<file path="config.mk">
export PLATFORM = asap7
export DESIGN_NAME = rx_byte_fifo
export DESIGN_NICKNAME = d
export VERILOG_FILES = /design/src/rtl/rx_byte_fifo.sv
export SDC_FILE = /design/constraint.sdc
export NUM_CORES = 1
export LEC_CHECK = 0
export ABC_CLOCK_PERIOD_IN_PS = 330
export BUFFER_PORTS_ARGS = -buffer_cell BUFx4_ASAP7_75t_R
export CAP_MARGIN = 10
export CORE_MARGIN = 0.5
export CORE_UTILIZATION = 59
export CORNER = BC
export CTS_CLUSTER_DIAMETER = 8
export DETAILED_ROUTE_END_ITERATION = 10
export GPL_TIMING_DRIVEN = 1
export PLACE_DENSITY = 0.79
export SYNTH_ARGS = -nofsm -noshare
export SYNTH_HDL_FRONTEND = slang
export SYNTH_SLANG_ARGS = --single-unit
export TNS_END_PERCENT = 5
</file>
<file path="constraint.sdc">
# times in ps, capacitances in fF
create_clock -name clk -period 330 [get_ports clk]
set_input_delay 66 -clock clk [delete_from_list [all_inputs] [get_ports clk]]
set_output_delay 66 -clock clk [all_outputs]
set_load 5 [all_outputs]
</file>
<file path="src/rtl/rx_byte_fifo.sv">
// rx_byte_fifo
// Receive-side byte queue placed after the deserializer. Every rising edge of
// rx_received enqueues rx_data. The consumer drains the queue through a
// first-word-fall-through valid/ready port. A byte that arrives while the
// queue is full is dropped, and the sticky overflow flag is raised.
//
// Ports
//   clk          in   rising-edge system clock
//   rst          in   asynchronous, active-low reset
//   rx_data      in   [7:0] byte from the deserializer
//   rx_received  in   level from the deserializer; each rising edge is one byte
//   rd_data      out  [7:0] head byte, meaningful while rd_valid=1
//   rd_valid     out  queue not empty
//   rd_ready     in   consumer takes the head byte this cycle
//   count        out  [DEPTH_LOG2:0] number of stored bytes
//   full         out  count == 2^DEPTH_LOG2
//   empty        out  count == 0
//   overflow     out  sticky "byte dropped" flag
//   clr_overflow in   synchronous clear of overflow (a new drop wins)
module rx_byte_fifo #(
  parameter int DEPTH_LOG2 = 4
) (
  input  logic                  clk,
  input  logic                  rst,
  input  logic [7:0]            rx_data,
  input  logic                  rx_received,
  output logic [7:0]            rd_data,
  output logic                  rd_valid,
  input  logic                  rd_ready,
  output logic [DEPTH_LOG2:0]   count,
  output logic                  full,
  output logic                  empty,
  output logic                  overflow,
  input  logic                  clr_overflow
);

  localparam int DEPTH = 1 << DEPTH_LOG2;
  localparam logic [DEPTH_LOG2:0]   DEPTH_CNT = {1'b1, {DEPTH_LOG2{1'b0}}};
  localparam logic [DEPTH_LOG2:0]   CNT_ZERO  = {(DEPTH_LOG2+1){1'b0}};
  localparam logic [DEPTH_LOG2:0]   CNT_ONE   = {{DEPTH_LOG2{1'b0}}, 1'b1};
  localparam logic [DEPTH_LOG2-1:0] PTR_ONE   = {{(DEPTH_LOG2-1){1'b0}}, 1'b1};

  logic [7:0]            mem [DEPTH];
  logic [DEPTH_LOG2-1:0] wr_ptr;
  logic [DEPTH_LOG2-1:0] rd_ptr;
  logic                  recv_q;

  logic                  wr_req;
  logic                  rd_fire;
  logic                  wr_accept;
  logic                  wr_drop;
  logic [DEPTH_LOG2:0]   count_next;
  logic                  full_next;
  logic                  empty_next;
  logic                  overflow_next;

  // Handshake decode, count arithmetic and overflow next-state.
  always_comb begin
    wr_req        = rx_received & ~recv_q;
    rd_fire       = ~empty & rd_ready;
    // A read in the same cycle frees a slot, so a full queue still accepts.
    wr_accept     = wr_req & (~full | rd_fire);
    wr_drop       = wr_req & full & ~rd_fire;
    count_next    = count;
    overflow_next = overflow;

    case ({wr_accept, rd_fire})
      2'b10:   count_next = count + CNT_ONE;
      2'b01:   count_next = count - CNT_ONE;
      default: count_next = count;
    endcase

    // Set has priority over clear.
    if (wr_drop) begin
      overflow_next = 1'b1;
    end else if (clr_overflow) begin
      overflow_next = 1'b0;
    end else begin
      overflow_next = overflow;
    end

    full_next  = (count_next == DEPTH_CNT);
    empty_next = (count_next == CNT_ZERO);
  end

  // Pointers, count, status flags and edge-detect history.
  always_ff @(posedge clk or negedge rst) begin
    if (!rst) begin
      wr_ptr   <= {DEPTH_LOG2{1'b0}};
      rd_ptr   <= {DEPTH_LOG2{1'b0}};
      count    <= CNT_ZERO;
      full     <= 1'b0;
      empty    <= 1'b1;
      overflow <= 1'b0;
      // Held high so a level already asserted at reset release is not a new byte.
      recv_q   <= 1'b1;
    end else begin
      recv_q   <= rx_received;
      count    <= count_next;
      full     <= full_next;
      empty    <= empty_next;
      overflow <= overflow_next;
      if (wr_accept) begin
        wr_ptr <= wr_ptr + PTR_ONE;
      end
      if (rd_fire) begin
        rd_ptr <= rd_ptr + PTR_ONE;
      end
    end
  end

  // Byte storage; contents are intentionally not reset.
  always_ff @(posedge clk) begin
    if (wr_accept) begin
      mem[wr_ptr] <= rx_data;
    end
  end

  // Head of queue, visible without a read cycle.
  always_comb begin
    rd_data  = mem[rd_ptr];
    rd_valid = ~empty;
  end

endmodule

</file>
### After elaboration in Yosys (flattened, before gate mapping)

Memory sizes are Yosys's and may differ from the RTL's.
Index checks and enable logic that the tools add are counted.

| storage, ports and cells | value |
|---|---|
| flip-flop bits (word level) | 17 |
| bits in latches | 0 |
| RAM bits | 128 |
| bits in read-only memories | 0 |
| bits of input ports | 13 |
| memories | 1 |

| operators by class | value |
|---|---|
| add/sub/neg operators | 4 |
| $mul | 0 |
| divide/modulo/power cells | 0 |
| $lt $le $gt $ge | 0 |
| equality and inequality tests | 3 |
| shifts and indexed selects | 0 |
| multiplexer cells | 5 |
| bitwise operators | 10 |
| reduce and logical (&&, ||, !) cells | 2 |

Memory list:

| name | words | width | rd ports | clocked after Yosys merged registers in | write ports | line | source |
|---|---|---|---|---|---|---|---|
| mem | 16 | 8 | 1 | 0 | 1 | 43 | `logic [7:0] mem [DEPTH];` |

Operators by type and width:

| operator | number |
|---|---|
| 5-bit one-hot mux with 2 select lines | 1 |
| 4-bit by 1-bit adder with 4-bit output (second input constant) | 2 |
| 5-bit by 1-bit adder with 5-bit output (second input constant) | 1 |
| 1-bit bitwise AND | 5 |
| 5-bit equality test (second input constant) | 1 |
| 5-bit zero test | 1 |
| 5-bit by 1-bit subtractor with 5-bit output (second input constant) | 1 |
| 1-bit 2-to-1 mux | 4 |
| 1-bit inverter | 4 |
| 2-bit by 1-bit equality test with 1-bit output (second input constant) | 1 |
| 2-bit equality test (second input constant) | 1 |
| 2-bit nonzero test | 1 |
| 1-bit bitwise OR | 1 |

### Depth between registers and ports, before layout

Gate-level depths: netlist of run 1.

| depth | value |
|---|---|
| depth in word-level cells | 7 |
| mapped depth | 10 |
| depth with buffers taken out | 9 |

### Worst setup path after synthesis of run 1

No wires, ideal clock.

| timing path | value |
|---|---|
| path kind | input to register |
| start point | input rx_received |
| end point | register full |
| library setup time | 14.8 ps |
| data arrival time | 250.4 ps |
| required time | 315.2 ps |
| setup slack | 64.8 ps |
| stages on the path | 10 |
| path buffers | 1 |
| path through | NAND2x1 > AND3x1 > BUFx3 > FAx1 > INVx1 > AND4x2 > AO22x1 > XNOR2x2 > INVx2 > AND3x1 |

| between the ends | value |
|---|---|
| word-level cells in the longest chain between the ends | 5 |

RTL lines:

| what | line | source |
|---|---|---|
| start: declaration | 26 | `input logic rx_received,` |
| 1-bit bitwise AND (*) | 59 | `wr_req = rx_received & ~recv_q;` |
| 1-bit bitwise AND (*) | 62 | `wr_accept = wr_req & (~full \| rd_fire);` |
| 2-bit by 1-bit equality test with 1-bit output / 2-bit equality test (equally long branches) | 67 | `case ({wr_accept, rd_fire})` |
| 5-bit one-hot mux with 2 select lines (*) | 67 |  |
| via count_next[4] | 52 | `logic [DEPTH_LOG2:0] count_next;` |
| 5-bit equality test (*) | 82 | `full_next = (count_next == DEPTH_CNT);` |
| via full_next | 53 | `logic full_next;` |
| end signal: assignment | 100 | `full <= full_next;` |
| end: declaration | 31 | `output logic full,` |

The timed path passes the listed nets; every way through them passes the cells marked *.
A chain may end at the register's enable or synchronous reset.

### Final worst setup path of run 1

| timing path | value |
|---|---|
| start point | register rd_ptr[0] |
| end point | output rd_data[2] |

| between the ends | value |
|---|---|
| word-level cells in the longest chain between the ends | 1 |

RTL lines:

| what | line | source |
|---|---|---|
| start: declaration | 45 | `logic [DEPTH_LOG2-1:0] rd_ptr;` |
| start signal: assignment | 90 | `rd_ptr <= {DEPTH_LOG2{1'b0}};` |
| start signal: assignment | 107 | `rd_ptr <= rd_ptr + PTR_ONE;` |
| memory read 16 x 8 bit | - |  |
| end: declaration | 27 | `output logic [7:0] rd_data,` |

No other way between the ends.

==> results of run 1 <==
==> worst paths after layout <==
| path | startpoint | end |
|---|---|---|
| hold / removal | rst | count[1] |
| max in group asynchronous | rst | recv_q |
| setup / recovery | rd_ptr[0] | rd_data[2] |
| setup reg to reg | recv_q | full |
| hold reg to reg | overflow | overflow |
| min in group clk | rx_received | recv_q |
==> layer usage <==
metal / track usage [%] / share of wire (%)
M6: 0 / 0
M3: 25.9 / 51
M7: 0 / 0
M2: 29.6 / 35
M4: 3.26 / 12
M5: 2.06 / 1.7
==> worst max-delay path: stages, from the launching register on <==
cell,delay [ps]
DFFASRHQNx1,45
BUFx6f,17
BUFx6f,14
BUFx16f,16
NAND2x1,7
OA211x2,25
OR3x1,21
AND3x1,13
AO21x1,20
BUFx6f,16
==> cells by family (layout without fill, tap and decap cells) <==
| group | Yosys count | after routing | share of synthesized area (%) |
|---|---|---|---|
| flops | 145 | 145 | 42.3 |
| buf+inv | 149 | 159 | 10.6 |
| fa+ha+maj | 1 | 1 | 0.197 |
| compound gates | 224 | 224 | 22.2 |
| other cells | 1 | 17 | 0.0423 |
| xor+xnor | 11 | 11 | 1.71 |
| simple gates | 266 | 266 | 22.9 |
==> power groups by stage <==
stage | Clock (mW) | Sequential [mW] | Combinational (mW)
finish | 0.730 | 1.53 | 1.98
floorplan | 0 | 1.50 | 1.62
CTS | 0.731 | 1.53 | 1.86
global route | 0.753 | 1.55 | 2.05
detailed placement | 0 | 1.55 | 1.81
global placement | 0 | 1.54 | 1.79
==> per-stage QoR <==
step,setup TNS [ps],area [sq um],setup WS [ps],hold slack [ps],instances
2_1_floorplan,0,104,64.8,37.0,813
3_5_place_dp,0,103,41.6,38.8,876
6_report,0,112,0.0568,6.88,919
4_1_cts,-5.14,110,-1.73,6.36,911
5_1_grt,-32.8,112,-6.16,6.01,919
3_3_place_gp,0,103,45.7,38.5,876
==> Yosys cell counts (8+ instances only) <==
| cell type | instances | area share [%] |
|---|---|---|
| DFFHQNx1 | 128 | 36 |
| NAND2x1 | 128 | 11 |
| INVx1 | 79 | 3.3 |
| OA21x2 | 74 | 7.3 |
| AO21x1 | 73 | 6.2 |
| NOR2x1 | 64 | 5.4 |
| OA211x2 | 58 | 6.5 |
| BUFx2 | 30 | 2.1 |
| OR3x1 | 23 | 1.9 |
| AND3x1 | 22 | 1.9 |
| BUFx6f | 18 | 2.5 |
| DFFASRHQNx1 | 17 | 6.2 |
| BUFx3 | 12 | 1.0 |
| XNOR2x2 | 10 | 1.6 |
| AND2x2 | 9 | 0.76 |
| OR4x1 | 8 | 0.79 |
==> registers in the layout, indices dropped and copies added (netlist names) <==
signal,count
count,5
empty,1
full,1
mem,128
overflow,1
rd_ptr,4
recv_q,1
wr_ptr,4
==> what timing repair did <==
item / 4_1_cts / 5_1_grt
pin swaps: 0 / 15
gates resized for setup: 9 / 18
gates cloned: 1 / 6
setup buffers: 2 / 2
setup endpoints to repair: 8 / 8
==> cell type report <==
type                            count  area [sq um]
Clock inverter                      6         0.408
Clock buffer                       26          5.41
Timing Repair Buffer               47          6.37
Tie cell                           17         0.744
Tap cell                           96          2.80
Inverter                           80          3.54
Sequential cell                   145          43.8
Fill cell                         826          58.6
Multi-Input combinational cell    502          49.1
==> flow_metrics.env, run 1 <==
export IMPL_outcome="complete, no violations"
export IMPL_post_route_util_pct=65.7
export IMPL_die_h_microns=14.2
export IMPL_crit_type="reg -> out"
export IMPL_r2r_cells=9
export IMPL_grt_pass1_vias=6174
export IMPL_wire_per_inst_microns=2.26
export IMPL_yosys_warnings=1
export IMPL_comb_power_share_pct=46.7
export IMPL_ant_nets=0
export IMPL_async_flop_share_pct=11.7
export IMPL_hold_class="in -> async"
export IMPL_clk_pin_slew_ps=12
export IMPL_cts_inserted_buffers=17
export IMPL_seqPwrFrac_pct=36.1
export IMPL_grt_max_degree=58
export IMPL_synth_seq_area_share_pct=42.3
export IMPL_track_usage_pct=12.5
export IMPL_hpwlAfterDp_mm=1.29
export IMPL_wl_m3_mm=1.05
export IMPL_cts_num_sinks=145
export IMPL_setup_viol=0
export IMPL_grt_overflow=0
export IMPL_switchingPower_mw=1.43
export IMPL_start_kind="flop"
export IMPL_r2r_slack_ps=65
export IMPL_dr_pass1_iters=4
export IMPL_power_density_nw_per_um2=37900
export IMPL_max_slew_margin_pct=61.0
export IMPL_cp_end_kind="output port"
export IMPL_fin_crit_ps=330
export IMPL_rsz0062_at_grt="yes"
export IMPL_antenna_cells=0
export IMPL_max_freq_mhz=3030
export IMPL_grt_first_pass_wirelength_mm=3.12
export IMPL_dr_wl_m4_microns=247
export IMPL_arrival_ps=264
export IMPL_first_iter_violations=188
export IMPL_m2Wirelength_microns=735
export IMPL_cp_max_fo=7
export IMPL_gp_congestion=0.590
export IMPL_internal_power_mw=2.82
export IMPL_slew_viol_final=0
export IMPL_vias_per_cell=7.57
export IMPL_die_area_sq_um=203
export IMPL_power_leakage_nw=68.9
export IMPL_power_mw=4.25
export IMPL_vias=6954
export IMPL_wirelength_mm=2.07
export IMPL_hold_viol_final=0
export IMPL_fp_dieW_microns=14.2
export IMPL_cts_hold_buf=0
export IMPL_final_cell_mix="DFFHQNx1, NAND2x1, INVx1, OA21x2, AO21x1"
export IMPL_peakVddDrop_mv=8.63
export IMPL_insertion_delay_ps=62
export IMPL_cp_data_required_time_ps=264
export IMPL_sw_frac_of_total_pct=33.6
export IMPL_clk_path_buf_depth=2
export IMPL_syn_avg_cell_area_sq_um=0.130
export IMPL_io_pins=30
export IMPL_final_common_cell="DFFHQNx1"
export IMPL_start_util_pct=60.6
export IMPL_rows=48
export IMPL_skew_ps=4.69
export IMPL_synthCells=797
export IMPL_clock_root_buffer="BUFx4"
export IMPL_port_buffers=29
export IMPL_drv_cap=0
export IMPL_synth_ff_type="DFFHQNx1"
export IMPL_areaGrowthSynthToFinish_pct=8.40
export IMPL_fin_nets=824
export IMPL_drcViolationCount=0
export IMPL_layout_drive_gt1_share_pct=30.9
export IMPL_syn_area_sq_um=103
export IMPL_core_sq_um=171
export IMPL_synth_seq_cells=145
export IMPL_ys_types=34
export IMPL_power_share_clock_pct=17.2
export IMPL_finalCritPeriodShare_pct=100
export IMPL_tritoncts="built"
export IMPL_htreeDepth=4
export IMPL_worstMarginPinSlew_ps=125
Note: power is estimated with default switching activity, not from simulation.
==> run 2: changes to the inputs <==
Settings changed: RECOVER_POWER set to 100.
==> flow_metrics.env, run 2 (synthesis results as in run 1) <==
export IMPL_tritoncts="built"
export IMPL_m2Wirelength_microns=731
export IMPL_worstMarginPinSlew_ps=125
export IMPL_insertion_delay_ps=63
export IMPL_track_usage_pct=12.5
export IMPL_clk_path_buf_depth=2
export IMPL_cts_hold_buf=0
export IMPL_clk_pin_slew_ps=12
export IMPL_fin_crit_ps=331
export IMPL_max_freq_mhz=3020
export IMPL_ant_nets=0
export IMPL_grt_use_m4_pct=3.26
export IMPL_grt_pass1_vias=6174
export IMPL_worstReg2RegEnd="full"
export IMPL_cts_num_sinks=145
export IMPL_start_kind="flop"
export IMPL_cp_end_kind="output port"
export IMPL_antenna_cells=0
export IMPL_drv_cap=0
export IMPL_fp_dieW_microns=14.2
export IMPL_io_pins=30
export IMPL_layout_drive_gt1_share_pct=30.4
export IMPL_violations="negative setup slack"
export IMPL_peakVddDrop_mv=8.63
export IMPL_vias=6950
export IMPL_dp_cells=876
export IMPL_dr_wl_m4_microns=245
export IMPL_cp_data_required_time_ps=264
export IMPL_cp_max_fo=7
export IMPL_multiInputGateArea_sq_um=49.0
export IMPL_min_path_cells=1
export IMPL_finalCritPeriodShare_pct=100
export IMPL_place_ws_ps=41.6
export IMPL_final_common_cell="DFFHQNx1"
export IMPL_setup_viol=1
export IMPL_max_slew_margin_pct=61.1
export IMPL_largest_register="mem"
export IMPL_power_density_nw_per_um2=37900
export IMPL_vias_per_cell=7.56
export IMPL_grt_max_degree=58
export IMPL_wl_m3_mm=1.06
export IMPL_use_m3_pct=25.9
export IMPL_rows=48
export IMPL_r2r_slack_ps=64
export IMPL_areaGrowthSynthToFinish_pct=8.32
export IMPL_largest_reg_flops=128
export IMPL_hold_viol_final=0
export IMPL_clock_root_buffer="BUFx4"
export IMPL_start_util_pct=60.6
export IMPL_fillers=828
export IMPL_hold_class="in -> reg"
export IMPL_wire_per_inst_microns=2.26
export IMPL_final_cell_mix="DFFHQNx1, NAND2x1, INVx1, AO21x1, OA21x2"
export IMPL_final_instance_count_excl_fill=919
export IMPL_grt_busiest_layer="M2"
export IMPL_core_sq_um=171
export IMPL_largest_registers="mem (128), count (5)"
export IMPL_crit_type="reg -> out"
export IMPL_arrival_ps=265
export IMPL_power_leakage_nw=68.7
export IMPL_slew_viol_final=0
export IMPL_rsz0062_at_grt="yes"
export IMPL_fin_nets=824
export IMPL_grt_first_pass_wirelength_mm=3.12
export IMPL_dr_pass1_iters=4
export IMPL_wirelength_mm=2.08
export IMPL_grt_overflow=0
export IMPL_htreeDepth=4
export IMPL_layout_setup_ws_ps=-1.48
export IMPL_die_h_microns=14.2
export IMPL_r2r_start="recv_q"
export IMPL_drcViolationCount=0
export IMPL_holdWs_ps=9.51
export IMPL_use_m2_pct=29.6
export IMPL_port_buffers=29
export IMPL_hpwlAfterDp_mm=1.29
export IMPL_gp_congestion=0.590
export IMPL_cts_inserted_buffers=17
export IMPL_min_delay_worst_endpoint="recv_q"
export IMPL_min_delay_start="rx_received"
export IMPL_die_area_sq_um=203
export IMPL_first_iter_violations=185
export IMPL_outcome="finished, violations left"
export IMPL_skew_ps=4.67
export IMPL_regArea_sq_um=43.8
export IMPL_r2r_cells=9
==> run 2: timing repair <==
action / 4_1_cts / 5_1_grt
setup buffers: 2 / 2
resized for setup: 9 / 18
cloned: 1 / 6
hold endpoints to repair: 0 / 0
pin swaps: 0 / 15
endpoints found under the setup margin: 8 / 8
==> run 2: worst max path at each step <==
stage                     start          to  depth (start not counted)
floorplan           rx_received        full                         10
global placement    rx_received        full                         10
detailed placement  rx_received        full                         10
CTS                   rd_ptr[0]  rd_data[0]                          8
global route          rd_ptr[0]  rd_data[2]                          9
finish                rd_ptr[0]  rd_data[2]                          9
==> run 2: report_power, final <==
group          internal [mW]  total, mW  switching (mW)  leakage (nW)
Clock                  0.464      0.730           0.266          5.41
Combinational           1.10       1.98           0.879          43.2
Sequential              1.25       1.53           0.281          20.1
==> run 2: cell type report <==
type                    count  area share (%)
multi-input cells         502            43.8
flip-flops and latches    145            39.1
repair buffers             47            5.66
clock buffers              26            4.83
inverters                  80            3.15
well taps                  96            2.50
tie cells                  17           0.664
clock inverters             6           0.364
==> run 2: per-stage QoR <==
step           util (%)  total power [mW]  setup TNS [ps]  instance area [sq um]
5_1_grt            65.6              4.35           -32.8                    112
2_1_floorplan         -              3.12               0                    104
4_1_cts            64.3              4.11           -5.14                    110
3_5_place_dp       60.5              3.35               0                    103
6_report           65.6              4.24           -1.48                    112
3_3_place_gp       60.5              3.33               0                    103
==> run 2: worst max-delay path, stage by stage (launching register included) <==
cell and delay [ps]:
DFFASRHQNx1 45, BUFx6f 17, BUFx6f 14, BUFx16f 16, NAND2x1 7, OA211x2 25
OR3x1 21, AND3x1 13, AO21x1 20, BUFx6f 17
==> run 2: routing by layer <==
| layer | vias to the layer above | share of wire (%) |
|---|---|---|
| M1 | 2637 | - |
| M2 | 3770 | 35 |
| M3 | 484 | 51 |
| M4 | 55 | 12 |
| M5 | 4 | 1.7 |
| M6 | 0 | 0.048 |
| M7 | - | 0 |
